==> config.mk <==
export PLATFORM = asap7
export DESIGN_NAME = rbus_arb2
export DESIGN_NICKNAME = d
export VERILOG_FILES = /design/src/rtl/rbus_arb2.sv
export SDC_FILE = /design/constraint.sdc
export NUM_CORES = 1
export LEC_CHECK = 0
export BUFFER_PORTS_ARGS = -buffer_cell BUFx3_ASAP7_75t_R
export CAP_MARGIN = 10
export CORE_AREA = 1 1 12.5 12.7
export CORNER = BC
export CTS_CLUSTER_DIAMETER = 8
export DETAILED_ROUTE_END_ITERATION = 7
export DIE_AREA = 0 0 13.5 13.7
export HOLD_SLACK_MARGIN = 12.0
export PLACE_DENSITY = 0.87
export SYNTH_ARGS = -nofsm -noshare
export SYNTH_HDL_FRONTEND = slang
export SYNTH_SLANG_ARGS = --single-unit
==> constraint.sdc <==
# times in ps, capacitances in fF
create_clock -name clk -period 480 [get_ports clk]
set_input_delay 24 -clock clk [delete_from_list [all_inputs] [get_ports clk]]
set_output_delay 24 -clock clk [all_outputs]
set_load 2 [all_outputs]
==> src/rtl/rbus_arb2.sv <==
`default_nettype none
// ============================================================================
// Module   : rbus_arb2
// Purpose  : Packet-granular arbiter that merges two rbus FIFO outputs
//            (first-word-fall-through, stb/sof/data/ack) into one rbus stream.
//            A packet is granted only when the downstream FIFO reports room
//            for its whole length. Once granted, the packet streams out
//            without interleaving.
// Options  : RBUS_ARB2_FIXED_PRIO_EN - when defined, source A always wins a
//            tie and the round-robin pointer is removed. When undefined
//            (default), ties are broken round-robin.
// Revision : 1.0 - initial release
// ============================================================================
module rbus_arb2 #(
  parameter int SHORT_LEN = 2,
  parameter int LONG_LEN  = 9,
  parameter int LEN_BIT   = 71
) (
  input  logic        clk,
  input  logic        rst,
  input  logic        a_stb,
  input  logic        a_sof,
  input  logic [71:0] a_data,
  output logic        a_ack,
  input  logic        b_stb,
  input  logic        b_sof,
  input  logic [71:0] b_data,
  output logic        b_ack,
  output logic        o_stb,
  output logic        o_sof,
  output logic [71:0] o_data,
  input  logic [1:0]  o_rdy,
  output logic        busy,
  output logic        err
);

  typedef enum logic [0:0] {
    ST_IDLE = 1'b0,
    ST_XFER = 1'b1
  } state_t;

  // Words still to be moved after the header, by packet type
  localparam logic [3:0] c_short_rem = 4'(SHORT_LEN - 1);
  localparam logic [3:0] c_long_rem  = 4'(LONG_LEN - 1);

  state_t     r_state;
  state_t     w_state_nxt;
  logic [3:0] r_rem;
  logic [3:0] w_rem_nxt;
  logic [3:0] w_grant_rem;
  logic       r_gnt;          // owner of the packet in flight: 0 = A, 1 = B
  logic       w_gnt_nxt;

  logic       w_a_elig;
  logic       w_b_elig;
  logic       w_a_orph;
  logic       w_b_orph;
  logic       w_pick_b;
  logic       w_sel_stb;
  logic       w_sel_sof;

  logic       w_a_ack;
  logic       w_b_ack;
  logic       w_fwd;
  logic       w_fwd_b;
  logic       w_fwd_sof;
  logic       w_err;

`ifndef RBUS_ARB2_FIXED_PRIO_EN
  logic       r_last_b;       // last granted source: 0 = A, 1 = B
  logic       w_last_b_nxt;
`endif

  // A header is eligible only if downstream has room for its whole length
  assign w_a_elig = a_stb & a_sof & (a_data[LEN_BIT] ? o_rdy[1] : o_rdy[0]);
  assign w_b_elig = b_stb & b_sof & (b_data[LEN_BIT] ? o_rdy[1] : o_rdy[0]);

  // A non-header word seen outside a packet is an orphan
  assign w_a_orph = a_stb & ~a_sof;
  assign w_b_orph = b_stb & ~b_sof;

  // Choose B only when A cannot be chosen (or when it is B's turn)
`ifdef RBUS_ARB2_FIXED_PRIO_EN
  assign w_pick_b = w_b_elig & ~w_a_elig;
`else
  assign w_pick_b = w_b_elig & (~w_a_elig | ~r_last_b);
`endif

  assign w_grant_rem = (w_pick_b ? b_data[LEN_BIT] : a_data[LEN_BIT]) ? c_long_rem : c_short_rem;

  // Head word of the source that owns the current packet
  assign w_sel_stb = r_gnt ? b_stb : a_stb;
  assign w_sel_sof = r_gnt ? b_sof : a_sof;

  // Next-state, ack and forward decisions
  always_comb begin
    w_state_nxt = r_state;
    w_rem_nxt   = r_rem;
    w_gnt_nxt   = r_gnt;
    w_a_ack     = 1'b0;
    w_b_ack     = 1'b0;
    w_fwd       = 1'b0;
    w_fwd_b     = 1'b0;
    w_err       = 1'b0;
`ifndef RBUS_ARB2_FIXED_PRIO_EN
    w_last_b_nxt = r_last_b;
`endif
    case (r_state)
      ST_IDLE: begin
        if (w_a_orph) begin
          // Drop A's orphan first, no grant this cycle
          w_a_ack = 1'b1;
          w_err   = 1'b1;
        end else if (w_b_orph) begin
          w_b_ack = 1'b1;
          w_err   = 1'b1;
        end else if (w_a_elig | w_b_elig) begin
          w_fwd     = 1'b1;
          w_fwd_b   = w_pick_b;
          w_gnt_nxt = w_pick_b;
          w_a_ack   = ~w_pick_b;
          w_b_ack   = w_pick_b;
          w_rem_nxt = w_grant_rem;
`ifndef RBUS_ARB2_FIXED_PRIO_EN
          w_last_b_nxt = w_pick_b;
`endif
          if (w_grant_rem != 4'd0) begin
            w_state_nxt = ST_XFER;
          end
        end
      end
      ST_XFER: begin
        if (w_sel_stb & ~w_sel_sof) begin
          w_fwd     = 1'b1;
          w_fwd_b   = r_gnt;
          w_a_ack   = ~r_gnt;
          w_b_ack   = r_gnt;
          w_rem_nxt = r_rem - 4'd1;
          if (r_rem == 4'd1) begin
            w_state_nxt = ST_IDLE;
          end
        end else if (w_sel_stb & w_sel_sof) begin
          // Truncated packet: leave the new header for normal arbitration
          w_err       = 1'b1;
          w_state_nxt = ST_IDLE;
        end
      end
      default: begin
        w_state_nxt = ST_IDLE;
      end
    endcase
  end

  assign w_fwd_sof = w_fwd_b ? b_sof : a_sof;

  // Acks are combinational pops, so hold them off while reset is asserted
  assign a_ack = w_a_ack & rst;
  assign b_ack = w_b_ack & rst;
  assign busy  = (r_state == ST_XFER);

  // Arbiter state, owner and remaining-word counter
  always_ff @(posedge clk or negedge rst) begin
    if (!rst) begin
      r_state <= ST_IDLE;
      r_rem   <= 4'd0;
      r_gnt   <= 1'b0;
    end else begin
      r_state <= w_state_nxt;
      r_rem   <= w_rem_nxt;
      r_gnt   <= w_gnt_nxt;
    end
  end

`ifndef RBUS_ARB2_FIXED_PRIO_EN
  // Round-robin pointer starts at B so A wins the first tie
  always_ff @(posedge clk or negedge rst) begin
    if (!rst) begin
      r_last_b <= 1'b1;
    end else begin
      r_last_b <= w_last_b_nxt;
    end
  end
`endif

  // Output register: each forwarded word appears one cycle after its ack
  always_ff @(posedge clk or negedge rst) begin
    if (!rst) begin
      o_stb  <= 1'b0;
      o_sof  <= 1'b0;
      o_data <= 72'd0;
      err    <= 1'b0;
    end else begin
      o_stb <= w_fwd;
      o_sof <= w_fwd & w_fwd_sof;
      err   <= w_err;
      if (w_fwd) begin
        o_data <= w_fwd_b ? b_data : a_data;
      end
    end
  end

endmodule
`default_nettype wire

==> results of run 1 <==
layout make-up:
| type | instances | share of cell area (%) |
|---|---|---|
| Timing Repair Buffer | 393 | 30.0 |
| Sequential cell | 82 | 29.1 |
| Multi-Input combinational cell | 271 | 26.7 |
| Inverter | 159 | 6.53 |
| Tie cell | 82 | 3.35 |
| Tap cell | 86 | 2.35 |
| Clock buffer | 14 | 1.79 |
| Clock inverter | 2 | 0.164 |
flip-flops by register name, summed over array words and instances, names as in the netlist:
signal    cells
r_last_b      1
o_stb         1
r_rem         4
o_sof         1
r_gnt         1
busy          1
err           1
o_data       72
worst max path at each step:
stage / endpoint / depth (start not counted)
after floorplan: o_data[43] / 8
after global placement: r_rem[3] / 6
after detailed placement: r_rem[3] / 6
after CTS: b_ack / 8
after global routing: b_ack / 8
final: b_ack / 8
kinds of logic after synthesis:
group | count (synthesis)
AO/OA/AOI/OAI | 175
other | 1
buffers and inverters | 191
AND/OR/NAND/NOR | 96
flip-flops | 82
layer usage:
| metal | track usage (%) | vias to the layer above | share of wire (%) |
|---|---|---|---|
| M1 | - | 2535 | - |
| M2 | 27.8 | 3448 | 30 |
| M3 | 26.6 | 653 | 48 |
| M4 | 4.64 | 122 | 16 |
| M5 | 5.65 | 2 | 5.8 |
| M6 | 0 | 0 | 0 |
| M7 | 0 | - | 0 |
cell usage in the layout, fill, tap and decap left out, types with 5 or more instances in the layout:
| cell type | instances |
|---|---|
| BUFx4 | 9 |
| TIEHIx1 | 82 |
| OA21x2 | 5 |
| AND2x2 | 12 |
| AO21x1 | 84 |
| NOR2x1 | 72 |
| BUFx3 | 232 |
| BUFx2 | 160 |
| AOI21x1 | 5 |
| INVx1 | 157 |
| AND3x1 | 7 |
| DFFASRHQNx1 | 82 |
| OA22x2 | 72 |
worst register-to-register path: stages, from the launching register on:
cell	delay (ps)
DFFASRHQNx1	57
INVx1	21
AND3x1	26
OA21x2	21
AOI21x1	10
INVx2	83
OA22x2	60
BUFx2	14
power by group through the flow:
stage               Sequential [mW]  Combinational [mW]  Clock (mW)
global placement              0.508               0.714           0
CTS                           0.503               0.879       0.196
floorplan                     0.504               0.461           0
detailed placement            0.510               0.723           0
global route                  0.510               0.925       0.203
finish                        0.504               0.891       0.194
repair_timing:
item,in CTS,in global routing
hold buffers,155,5
setup buffers,0,0
endpoints found under the hold margin,118,5
endpoints found under the setup margin,0,0
==> qor.csv, run 1 <==
stage,metric,value,unit
timing,period utilization,67.1,%
yosys,post-synth cell types,22,
yosys,post-synthesis sequential area ratio,44.9,%
pwr,Flop pwr share,31.7,%
final_layout,fin cells,1089,
routing,M2 WL,614,um
yosys,yosys warns,1,
die,Die Y,13.7,um
yosys,adder-cell share of the synthesized area,0,%
routing,initial DRC count,153,
worst_setup_path,worst r2r src,r_gnt,
pwr,Leak Pwr,53.1,nW
routing,drt drc,0,
timing,post-layout minimum cycle time,322,ps
grt,first-pass GRT wire length,3.14,mm
final_layout,Seq. cell area,31.1,um2
pwr,sw power,0.525,mW
pwr,Pint,1.06,mW
min_path,Hold EP,r_last_b,
worst_setup_path,"slowest stage delay, CP",60,ps
routing,WL M3,976,um
worst_setup_path,Worst setup EP type,output port,
yosys,largest cells by area after synthesis,"DFFASRHQNx1 45%, OA22x2 15%, AO21x1 11%, INVx1 10%, NOR2x1 9.1%",
routing,WL/cell,1.86,um
placed_design,port bufs,229,
worst_setup_path,CP max FO,59,
clock_tree,CTS tree,done,
final_layout,area of the multi-input gates,28.6,um2
timing,Max Slew Vio Count,0,
yosys,largest family of logic cells by synthesized area,compound AO/OA/AOI/OAI gates,
timing,final hold slack,14.0,ps
pwr,Worst VDD drop,6060,uV
final_layout,area added between synthesis and finish,54.3,%
worst_setup_path,Setup crit start,r_last_b,
status,run status,"finished, final reports clean",
pwr,PwrDens,14900,nW/um2
final_layout,share of cells above drive strength 1,49.9,%
timing,PnR worst setup slack,158,ps
die,io pins,230,
yosys,top-count cell post-synth,INVx1,
yosys,flip-flop and latch count after synthesis,82,
worst_setup_path,FF-to-FF setup slack,175,ps
min_path,hold-critical path depth,5,
die,Die W,13.5,um
final_layout,Final Core Density,80.5,%
timing,Worst slew margin,29.9,%
job,Max Cap Violations,0,
clock_tree,"Clk Latency, worst-skew pair",48,ps
min_path,hold path startpoint,o_rdy[0],
final_layout,Filler cells,530,
worst_setup_path,Worst Path Required,456,ps
yosys,most used flip-flop cell after synthesis,DFFASRHQNx1,
timing,Fin Setup TNS,0,ps
timing,Final Hold Viols,0,
placed_design,dpl hpwl,1.29,mm
timing,endpoints failing setup,0,
clock_tree,TritonCTS buffer count,9,
yosys,Synth top cells by count,"158 x INVx1, 84 x AO21x1, 82 x DFFASRHQNx1",
die,Initial Util,52.1,%
yosys,simple-gate area share of the yosys netlist,12.1,%
clock_tree,Clock transition at path regs,18,ps
min_path,hold crit path type,in2reg,
worst_setup_path,most numerous cell on the critical path,BUFx3,
grt,vias in the first global route,6581,
placed_design,DP Worst Slack,194,ps
placed_design,dpl cells,913,
worst_setup_path,slowest CP cell,BUFx3,
worst_setup_path,crit path DAT,298,ps
worst_setup_path,worst-path cell chain,INVx1 -> AND3x1 -> AOI211x1 -> AOI22x1 -> BUFx3 -> OAI21x1 -> AND2x2 -> BUFx3,
timing,Least-Margin Pin Slew,224,ps
die,CORE AREA,133,um2
worst_setup_path,R2R depth,7,
routing,Routed Antenna Nets,0,
timing,clock skew,3.00,ps
clock_tree,Resize count post-CTS,0,
clock_tree,H-tree depth,3,
routing,final WL,2.03,mm
timing,Max Clock Freq,3100,MHz
yosys,fraction of registers with async set/reset,100,%
yosys,post-synthesis xor/xnor area fraction,0,%
placed_design,dpl cell area,93.2,um2
routing,routed via count,6760,
worst_setup_path,crit start category,flop,
die,row count,43,
pwr,combinational power share,56.1,%
yosys,Compound-Gate Fraction of Synth Area,29.1,%
placed_design,gpl congestion,0.569,
pwr,switching portion of total power,33.1,%
timing,unrepaired setup endpoints after global routing,false,
worst_setup_path,Worst R2R End,o_data[16],
pwr,Final Total Pwr,1.59,mW
yosys,synthesized cell area,69.3,um2
grt,grt ovf,0,
final_layout,fin area,107,um2
yosys,area fraction of the dominant cell type after synthesis,44.9,%
routing,vias per cell,6.21,
yosys,Mapped Avg Cell Area,0.127,um2
grt,Tot GR Track Use,13.2,%
yosys,post-synth top area cell,DFFASRHQNx1,
routing,M4 WL,320,um
final_layout,Final #Nets,1150,
worst_setup_path,Bufs and invs on worst path,3,
pwr,power share of the clock group,12.2,%
grt,largest net degree at the start of global routing,87,
die,die area,185,um2
worst_setup_path,crit path kind,reg2out,
clock_tree,root buf cell,BUFx4,
clock_tree,clock tree buffer depth,2,
final_layout,Antenna Cells,0,
clock_tree,Clock Sinks,82,
worst_setup_path,Crit path max-delay family,buffers and inverters,
routing,1st-pass router iterations,3,
yosys,Gate Count Post-Synth,545,
No activity file was read; power rests on OpenSTA's default activity.
==> inputs of run 2 (changes only) <==
--- a/config.mk
+++ b/config.mk
@@ -7,13 +7,13 @@
 export LEC_CHECK = 0
 export BUFFER_PORTS_ARGS = -buffer_cell BUFx3_ASAP7_75t_R
 export CAP_MARGIN = 10
-export CORE_AREA = 1 1 12.5 12.7
+export CORE_AREA = 1 1 13.6 13.8
 export CORNER = BC
 export CTS_CLUSTER_DIAMETER = 8
 export DETAILED_ROUTE_END_ITERATION = 7
-export DIE_AREA = 0 0 13.5 13.7
+export DIE_AREA = 0 0 14.6 14.8
 export HOLD_SLACK_MARGIN = 12.0
-export PLACE_DENSITY = 0.87
+export PLACE_DENSITY = 0.77
 export SYNTH_ARGS = -nofsm -noshare
 export SYNTH_HDL_FRONTEND = slang
 export SYNTH_SLANG_ARGS = --single-unit
==> constraint.sdc (replaced) <==
# times in ps, capacitances in fF
create_clock -name clk -period 285 [get_ports clk]
set_input_delay 14.25 -clock clk [delete_from_list [all_inputs] [get_ports clk]]
set_output_delay 14.25 -clock clk [all_outputs]
set_load 2 [all_outputs]
==> qor.csv, run 2 (same netlist as run 1, synthesis figures left out) <==
stage,metric,value,unit,change
pwr,Worst VDD drop,5860,uV,was 6060 uV
clock_tree,CTS hold repair buffers,192,,was 155
grt,grt ovf,0,,unchanged
pwr,Leak Pwr,61.5,nW,was 53.1 nW
clock_tree,Clock transition at path regs,18,ps,about the same
placed_design,dpl cell area,94.7,um2,was 93.2 um2
pwr,combinational power share,57.3,%,was 56.1%
final_layout,fin cells,1246,,"was 1,089"
clock_tree,H-tree depth,3,,unchanged
routing,1st-pass router iterations,3,,unchanged
routing,routed via count,7334,,"was 6,760"
final_layout,Final Core Density,74.7,%,was 80.5%
status,run status,"finished, violations left",,"was finished, final reports clean"
timing,Max Slew Vio Count,0,,unchanged
timing,Final Hold Viols,0,,unchanged
final_layout,area added between synthesis and finish,71.4,%,was 54.3%
worst_setup_path,crit path kind,reg2reg,,was reg2out
final_layout,Largest regs,"o_data: 72 flops, r_rem: 4 flops",,unchanged
grt,first-pass GRT wire length,3.06,mm,was 3.14 mm
routing,initial DRC count,174,,was 153
routing,drt drc,0,,unchanged
final_layout,Top reg by flops,o_data,,unchanged
clock_tree,CTS tree,done,,unchanged
die,die area,216,um2,was 185 um2
pwr,PwrDens,23000,nW/um2,"was 14,900 nW/um2"
worst_setup_path,worst-path cell chain,INVx1 -> AND3x1 -> OA21x2 -> AOI21x1 -> BUFx6f -> AO21x1 -> OA22x2 -> BUFx2,,was INVx1 -> AND3x1 -> AOI211x1 -> AOI22x1 -> BUFx3 -> OAI21x1 -> AND2x2 -> BUFx3
final_layout,share of cells above drive strength 1,56.3,%,was 49.9%
die,Die Y,14.8,um,was 13.7 um
timing,post-layout minimum cycle time,294,ps,
placed_design,port bufs,229,,unchanged
pwr,switching portion of total power,32.9,%,was 33.1%
pwr,sw power,0.899,mW,was 0.525 mW
die,CORE AREA,159,um2,was 133 um2
timing,PnR worst setup slack,-8.66,ps,was 158 ps
final_layout,"most common cell after layout, fill and taps aside",BUFx2,,was BUFx3
die,Initial Util,43.6,%,was 52.1%
grt,largest net degree at the start of global routing,74,,was 87
placed_design,gpl congestion,0.571,,was 0.569
status,failing checks,negative setup slack,,
die,row count,47,,was 43
timing,Worst slew margin,38.9,%,was 29.9%
worst_setup_path,Setup crit start,r_gnt,,was r_last_b
timing,Fin Setup TNS,-116,ps,was 0 ps
min_path,hold crit path type,in2reg,,unchanged
worst_setup_path,slowest CP cell,DFFASRHQNx1,,was BUFx3
clock_tree,Clock Sinks,82,,unchanged
die,io pins,230,,unchanged
worst_setup_path,"slowest stage delay, CP",57,ps,was 60 ps
routing,WL/cell,1.77,um,was 1.86 um
worst_setup_path,worst r2r src,r_gnt,,unchanged
routing,vias per cell,5.89,,was 6.21
clock_tree,root buf cell,BUFx4,,unchanged
timing,Least-Margin Pin Slew,196,ps,was 224 ps
grt,Tot GR Track Use,11.1,%,was 13.2%
pwr,Flop pwr share,31.0,%,was 31.7%
final_layout,fin area,119,um2,was 107 um2
job,Max Cap Violations,0,,unchanged
routing,Routed Antenna Nets,0,,unchanged
clock_tree,clock tree buffer depth,2,,unchanged
timing,period utilization,103,%,
pwr,Final Total Pwr,2.73,mW,was 1.59 mW
clock_tree,TritonCTS buffer count,9,,unchanged
pwr,Pint,1.83,mW,was 1.06 mW
routing,final WL,2.21,mm,was 2.03 mm
timing,Max Clock Freq,3410,MHz,
worst_setup_path,Worst setup EP type,flop,,was output port
die,Die W,14.6,um,was 13.5 um
worst_setup_path,crit start category,flop,,unchanged
worst_setup_path,crit path DAT,338,ps,was 298 ps
timing,final hold slack,15.2,ps,was 14.0 ps
min_path,hold path startpoint,a_data[71],,was o_rdy[0]
timing,endpoints failing setup,23,,was 0
final_layout,highest-count cells in the layout ignoring fill and taps,"305 x BUFx2, 232 x BUFx3, 157 x INVx1, 84 x AO21x1",,"was 232 x BUFx3, 160 x BUFx2, 157 x INVx1, 84 x AO21x1"
clock_tree,Setup Buffers After CTS,0,,unchanged
final_layout,max reg flops,72,,unchanged
grt,vias in the first global route,6721,,"was 6,581"
final_layout,Antenna Cells,0,,unchanged
timing,clock skew,3.43,ps,was 3.00 ps
pwr,power share of the clock group,11.7,%,was 12.2%
timing,unrepaired setup endpoints after global routing,false,,unchanged
placed_design,DP Worst Slack,48.3,ps,was 194 ps
clock_tree,Resize count post-CTS,0,,unchanged
placed_design,dpl hpwl,1.25,mm,was 1.29 mm
placed_design,dpl cells,928,,was 913
final_layout,Final #Nets,1299,,"was 1,150"
worst_setup_path,Bufs and invs on worst path,3,,unchanged
worst_setup_path,Crit path max-delay family,compound AO/OA/AOI/OAI gates,,was buffers and inverters
worst_setup_path,CP max FO,73,,was 59
worst_setup_path,Worst Path Required,329,ps,was 456 ps
clock_tree,"Clk Latency, worst-skew pair",47,ps,was 48 ps
[run 2: worst register-to-register path: cells and delay by family (launching register included)]
family	cells	stage delay, ps
flip-flops	1	57
AND/OR/NAND/NOR	1	26
buffers and inverters	3	58
AO/OA/AOI/OAI	4	149
[run 2: path summary, 6_finish.rpt]
path | slack (ps) | cells past startpoint | endpoint
max | -9 | 8 | o_data[68]
min | 15 | 5 | r_rem[0]
max reg2reg | -9 | 8 | o_data[68]
min reg2reg | 40 | 1 | r_last_b
max in group asynchronous | 177 | 4 | r_last_b
min in group asynchronous | 17 | 4 | o_data[18]
[run 2: per-layer routing]
metal / vias to the layer above / routed length (um) / GRT usage (%)
M1: 2833 / - / -
M2: 3743 / 628 / 20.6
M3: 600 / 1140 / 23.8
M4: 158 / 271 / 4.52
M5: 0 / 171 / 5.22
M6: 0 / 0 / 0
M7: - / 0 / 0
[run 2: final cells by class]
type                    instances  area [um2]
fillers                       662        40.2
well taps                      94        2.74
flip-flops and latches         82        31.1
multi-input cells             271        28.6
repair buffers                542        43.8
clock buffers                  16        2.01
tie cells                      82        3.59
inverters                     159        6.98
[run 2: power by group through the flow]
stage / logic [mW] / clock network (mW) / registers, mW
CTS: 1.47 / 0.324 / 0.846
finish: 1.57 / 0.320 / 0.848
global placement: 1.22 / 0 / 0.856
floorplan: 0.776 / 0 / 0.849
detailed placement: 1.23 / 0 / 0.859
global route: 1.62 / 0.336 / 0.856
==> inputs of run 3 (changes only) <==
--- a/config.mk
+++ b/config.mk
@@ -13,7 +13,7 @@
 export DETAILED_ROUTE_END_ITERATION = 7
 export DIE_AREA = 0 0 14.6 14.8
 export HOLD_SLACK_MARGIN = 12.0
-export PLACE_DENSITY = 0.77
+export PLACE_DENSITY_LB_ADDON = 0.08
 export SYNTH_ARGS = -nofsm -noshare
 export SYNTH_HDL_FRONTEND = slang
 export SYNTH_SLANG_ARGS = --single-unit
==> qor.csv, run 3 (same netlist as run 1, synthesis figures left out) <==
stage,metric,value,unit,change
status,run status,"finished, final reports clean",,"was finished, violations left"
grt,Tot GR Track Use,10.8,%,was 11.1%
final_layout,area added between synthesis and finish,70.1,%,was 71.4%
clock_tree,Clock Sinks,82,,unchanged
timing,Fin Setup TNS,0,ps,was -116 ps
timing,Least-Margin Pin Slew,150,ps,was 196 ps
pwr,PwrDens,22500,nW/um2,"was 23,000 nW/um2"
final_layout,"most common cell after layout, fill and taps aside",BUFx2,,unchanged
timing,Final Hold Viols,0,,unchanged
timing,endpoints failing setup,0,,was 23
min_path,hold-critical path depth,5,,unchanged
routing,final WL,2.08,mm,was 2.21 mm
timing,Max Clock Freq,3600,MHz,was 3410 MHz
worst_setup_path,Worst Path Required,329,ps,about the same
worst_setup_path,crit path kind,reg2reg,,unchanged
timing,post-layout minimum cycle time,278,ps,was 294 ps
clock_tree,TritonCTS buffer count,9,,unchanged
worst_setup_path,Bufs and invs on worst path,3,,unchanged
min_path,hold crit path type,in2reg,,unchanged
die,die area,216,um2,unchanged
routing,WL/cell,1.67,um,was 1.77 um
clock_tree,H-tree depth,3,,unchanged
worst_setup_path,crit start category,flop,,unchanged
grt,grt ovf,0,,unchanged
placed_design,dpl cell area,94.5,um2,was 94.7 um2
worst_setup_path,most numerous cell on the critical path,AOI21x1,,
routing,routed via count,7242,,"was 7,334"
routing,drt drc,0,,unchanged
die,Initial Util,43.6,%,unchanged
final_layout,Final #Nets,1300,,"was 1,299"
routing,vias per cell,5.83,,was 5.89
grt,largest net degree at the start of global routing,74,,unchanged
routing,1st-pass router iterations,4,,was 3
final_layout,Filler cells,808,,was 662
timing,Worst slew margin,53.3,%,was 38.9%
timing,clock skew,2.93,ps,was 3.43 ps
final_layout,max reg flops,72,,unchanged
worst_setup_path,worst r2r src,busy,,was r_gnt
die,CORE AREA,159,um2,unchanged
clock_tree,Clock transition at path regs,17,ps,was 18 ps
min_path,hold path startpoint,a_data[71],,unchanged
timing,Max Slew Vio Count,0,,unchanged
final_layout,share of cells above drive strength 1,56.2,%,was 56.3%
worst_setup_path,Worst setup EP type,flop,,unchanged
worst_setup_path,worst-path cell chain,INVx2 -> AOI21x1 -> AND2x2 -> AOI21x1 -> BUFx6f -> AO21x1 -> OA22x2 -> BUFx2,,was INVx1 -> AND3x1 -> OA21x2 -> AOI21x1 -> BUFx6f -> AO21x1 -> OA22x2 -> BUFx2
pwr,Leak Pwr,60.4,nW,was 61.5 nW
die,Die W,14.6,um,unchanged
grt,vias in the first global route,6804,,"was 6,721"
routing,initial DRC count,147,,was 174
clock_tree,"Clk Latency, worst-skew pair",47,ps,about the same
worst_setup_path,crit path DAT,322,ps,was 338 ps
final_layout,Largest regs,"o_data: 72 flops, r_rem: 4 flops",,unchanged
routing,Routed Antenna Nets,0,,unchanged
worst_setup_path,"slowest stage delay, CP",61,ps,was 57 ps
pwr,Worst VDD drop,5850,uV,was 5860 uV
final_layout,Antenna Cells,0,,unchanged
worst_setup_path,R2R depth,8,,unchanged
min_path,Hold EP,r_rem[0],,unchanged
clock_tree,clock tree buffer depth,2,,unchanged
die,row count,47,,unchanged
final_layout,highest-count cells in the layout ignoring fill and taps,"303 x BUFx2, 233 x BUFx3, 157 x INVx1, 84 x AO21x1",,"was 305 x BUFx2, 232 x BUFx3, 157 x INVx1, 84 x AO21x1"
clock_tree,Setup Buffers After CTS,0,,unchanged
worst_setup_path,FF-to-FF setup slack,7,ps,was -9 ps
die,Die Y,14.8,um,unchanged
final_layout,fin area,118,um2,was 119 um2
worst_setup_path,Stages on worst setup path,8,,unchanged
worst_setup_path,Worst R2R End,o_data[38],,was o_data[68]
worst_setup_path,CP max FO,73,,unchanged
placed_design,port bufs,229,,unchanged
timing,unrepaired setup endpoints after global routing,false,,unchanged
placed_design,dpl hpwl,1.32,mm,was 1.25 mm
job,Max Cap Violations,0,,unchanged
grt,first-pass GRT wire length,3.01,mm,was 3.06 mm
final_layout,Top reg by flops,o_data,,unchanged
worst_setup_path,Crit path max-delay family,compound AO/OA/AOI/OAI gates,,unchanged
placed_design,gpl congestion,0.562,,was 0.571
worst_setup_path,slowest CP cell,DFFASRHQNx1,,unchanged
die,io pins,230,,unchanged
timing,period utilization,97.5,%,was 103%
clock_tree,CTS tree,done,,unchanged
clock_tree,root buf cell,BUFx4,,unchanged
run 3: worst min-delay path, stage by stage:
cell and delay (ps):
BUFx2 10, BUFx3 12, AND2x2 14, AO21x1 16, OAI22x1 7
run 3: worst max-delay path by stage:
stage / slack (ps) / startpoint / endpoint
finish: 7 / busy / o_data[38]
global route: 3 / r_last_b / b_ack
CTS: 5 / r_last_b / b_ack
detailed placement: 50 / busy / r_rem[3]
global placement: 55 / busy / r_rem[3]
floorplan: 64 / busy / o_data[43]
run 3: stage by stage:
stage,std cells,setup WS (ps),util (%),hold WS (ps),power (mW)
after floorplan,626,64.3,-,-11.5,1.62
after global placement,929,54.9,59.4,24.9,2.07
after detailed placement,929,50.5,59.4,25.2,2.09
after CTS,1130,4.84,69.0,-6.79,2.57
after global routing,1243,2.84,74.2,13.2,2.74
final,1243,7.02,74.2,14.7,2.65
run 3: what timing repair did:
item                                    4_1_cts  5_1_grt
hold endpoints to repair                    103       80
gates resized for setup                       0        2
endpoints found under the setup margin        0        1
hold buffers                                189      113
run 3: routing by layer:
layer / vias to the layer above / wire, um / track usage [%]
M3: 509 / 1030 / 22.4
M7: - / 0 / 0
M1: 2831 / - / -
M5: 2 / 143 / 4.81
M2: 3750 / 664 / 22.2
M6: 0 / 1 / 0
M4: 150 / 239 / 3.30
run 3: area by class of cell:
type | count | area [um2] | share of cell area, %
well taps | 94 | 2.74 | 2.32
tie cells | 82 | 3.59 | 3.04
multi-input cells | 271 | 28.6 | 24.2
repair buffers | 543 | 43.5 | 36.9
inverters | 159 | 6.98 | 5.92
clock buffers | 12 | 1.40 | 1.19
flip-flops and latches | 82 | 31.1 | 26.4
run 3: report_power, final:
group          switching, mW  total [mW]  internal, mW
Clock                  0.136       0.255         0.119
Sequential            0.0823       0.846         0.764
Combinational          0.659        1.55         0.891
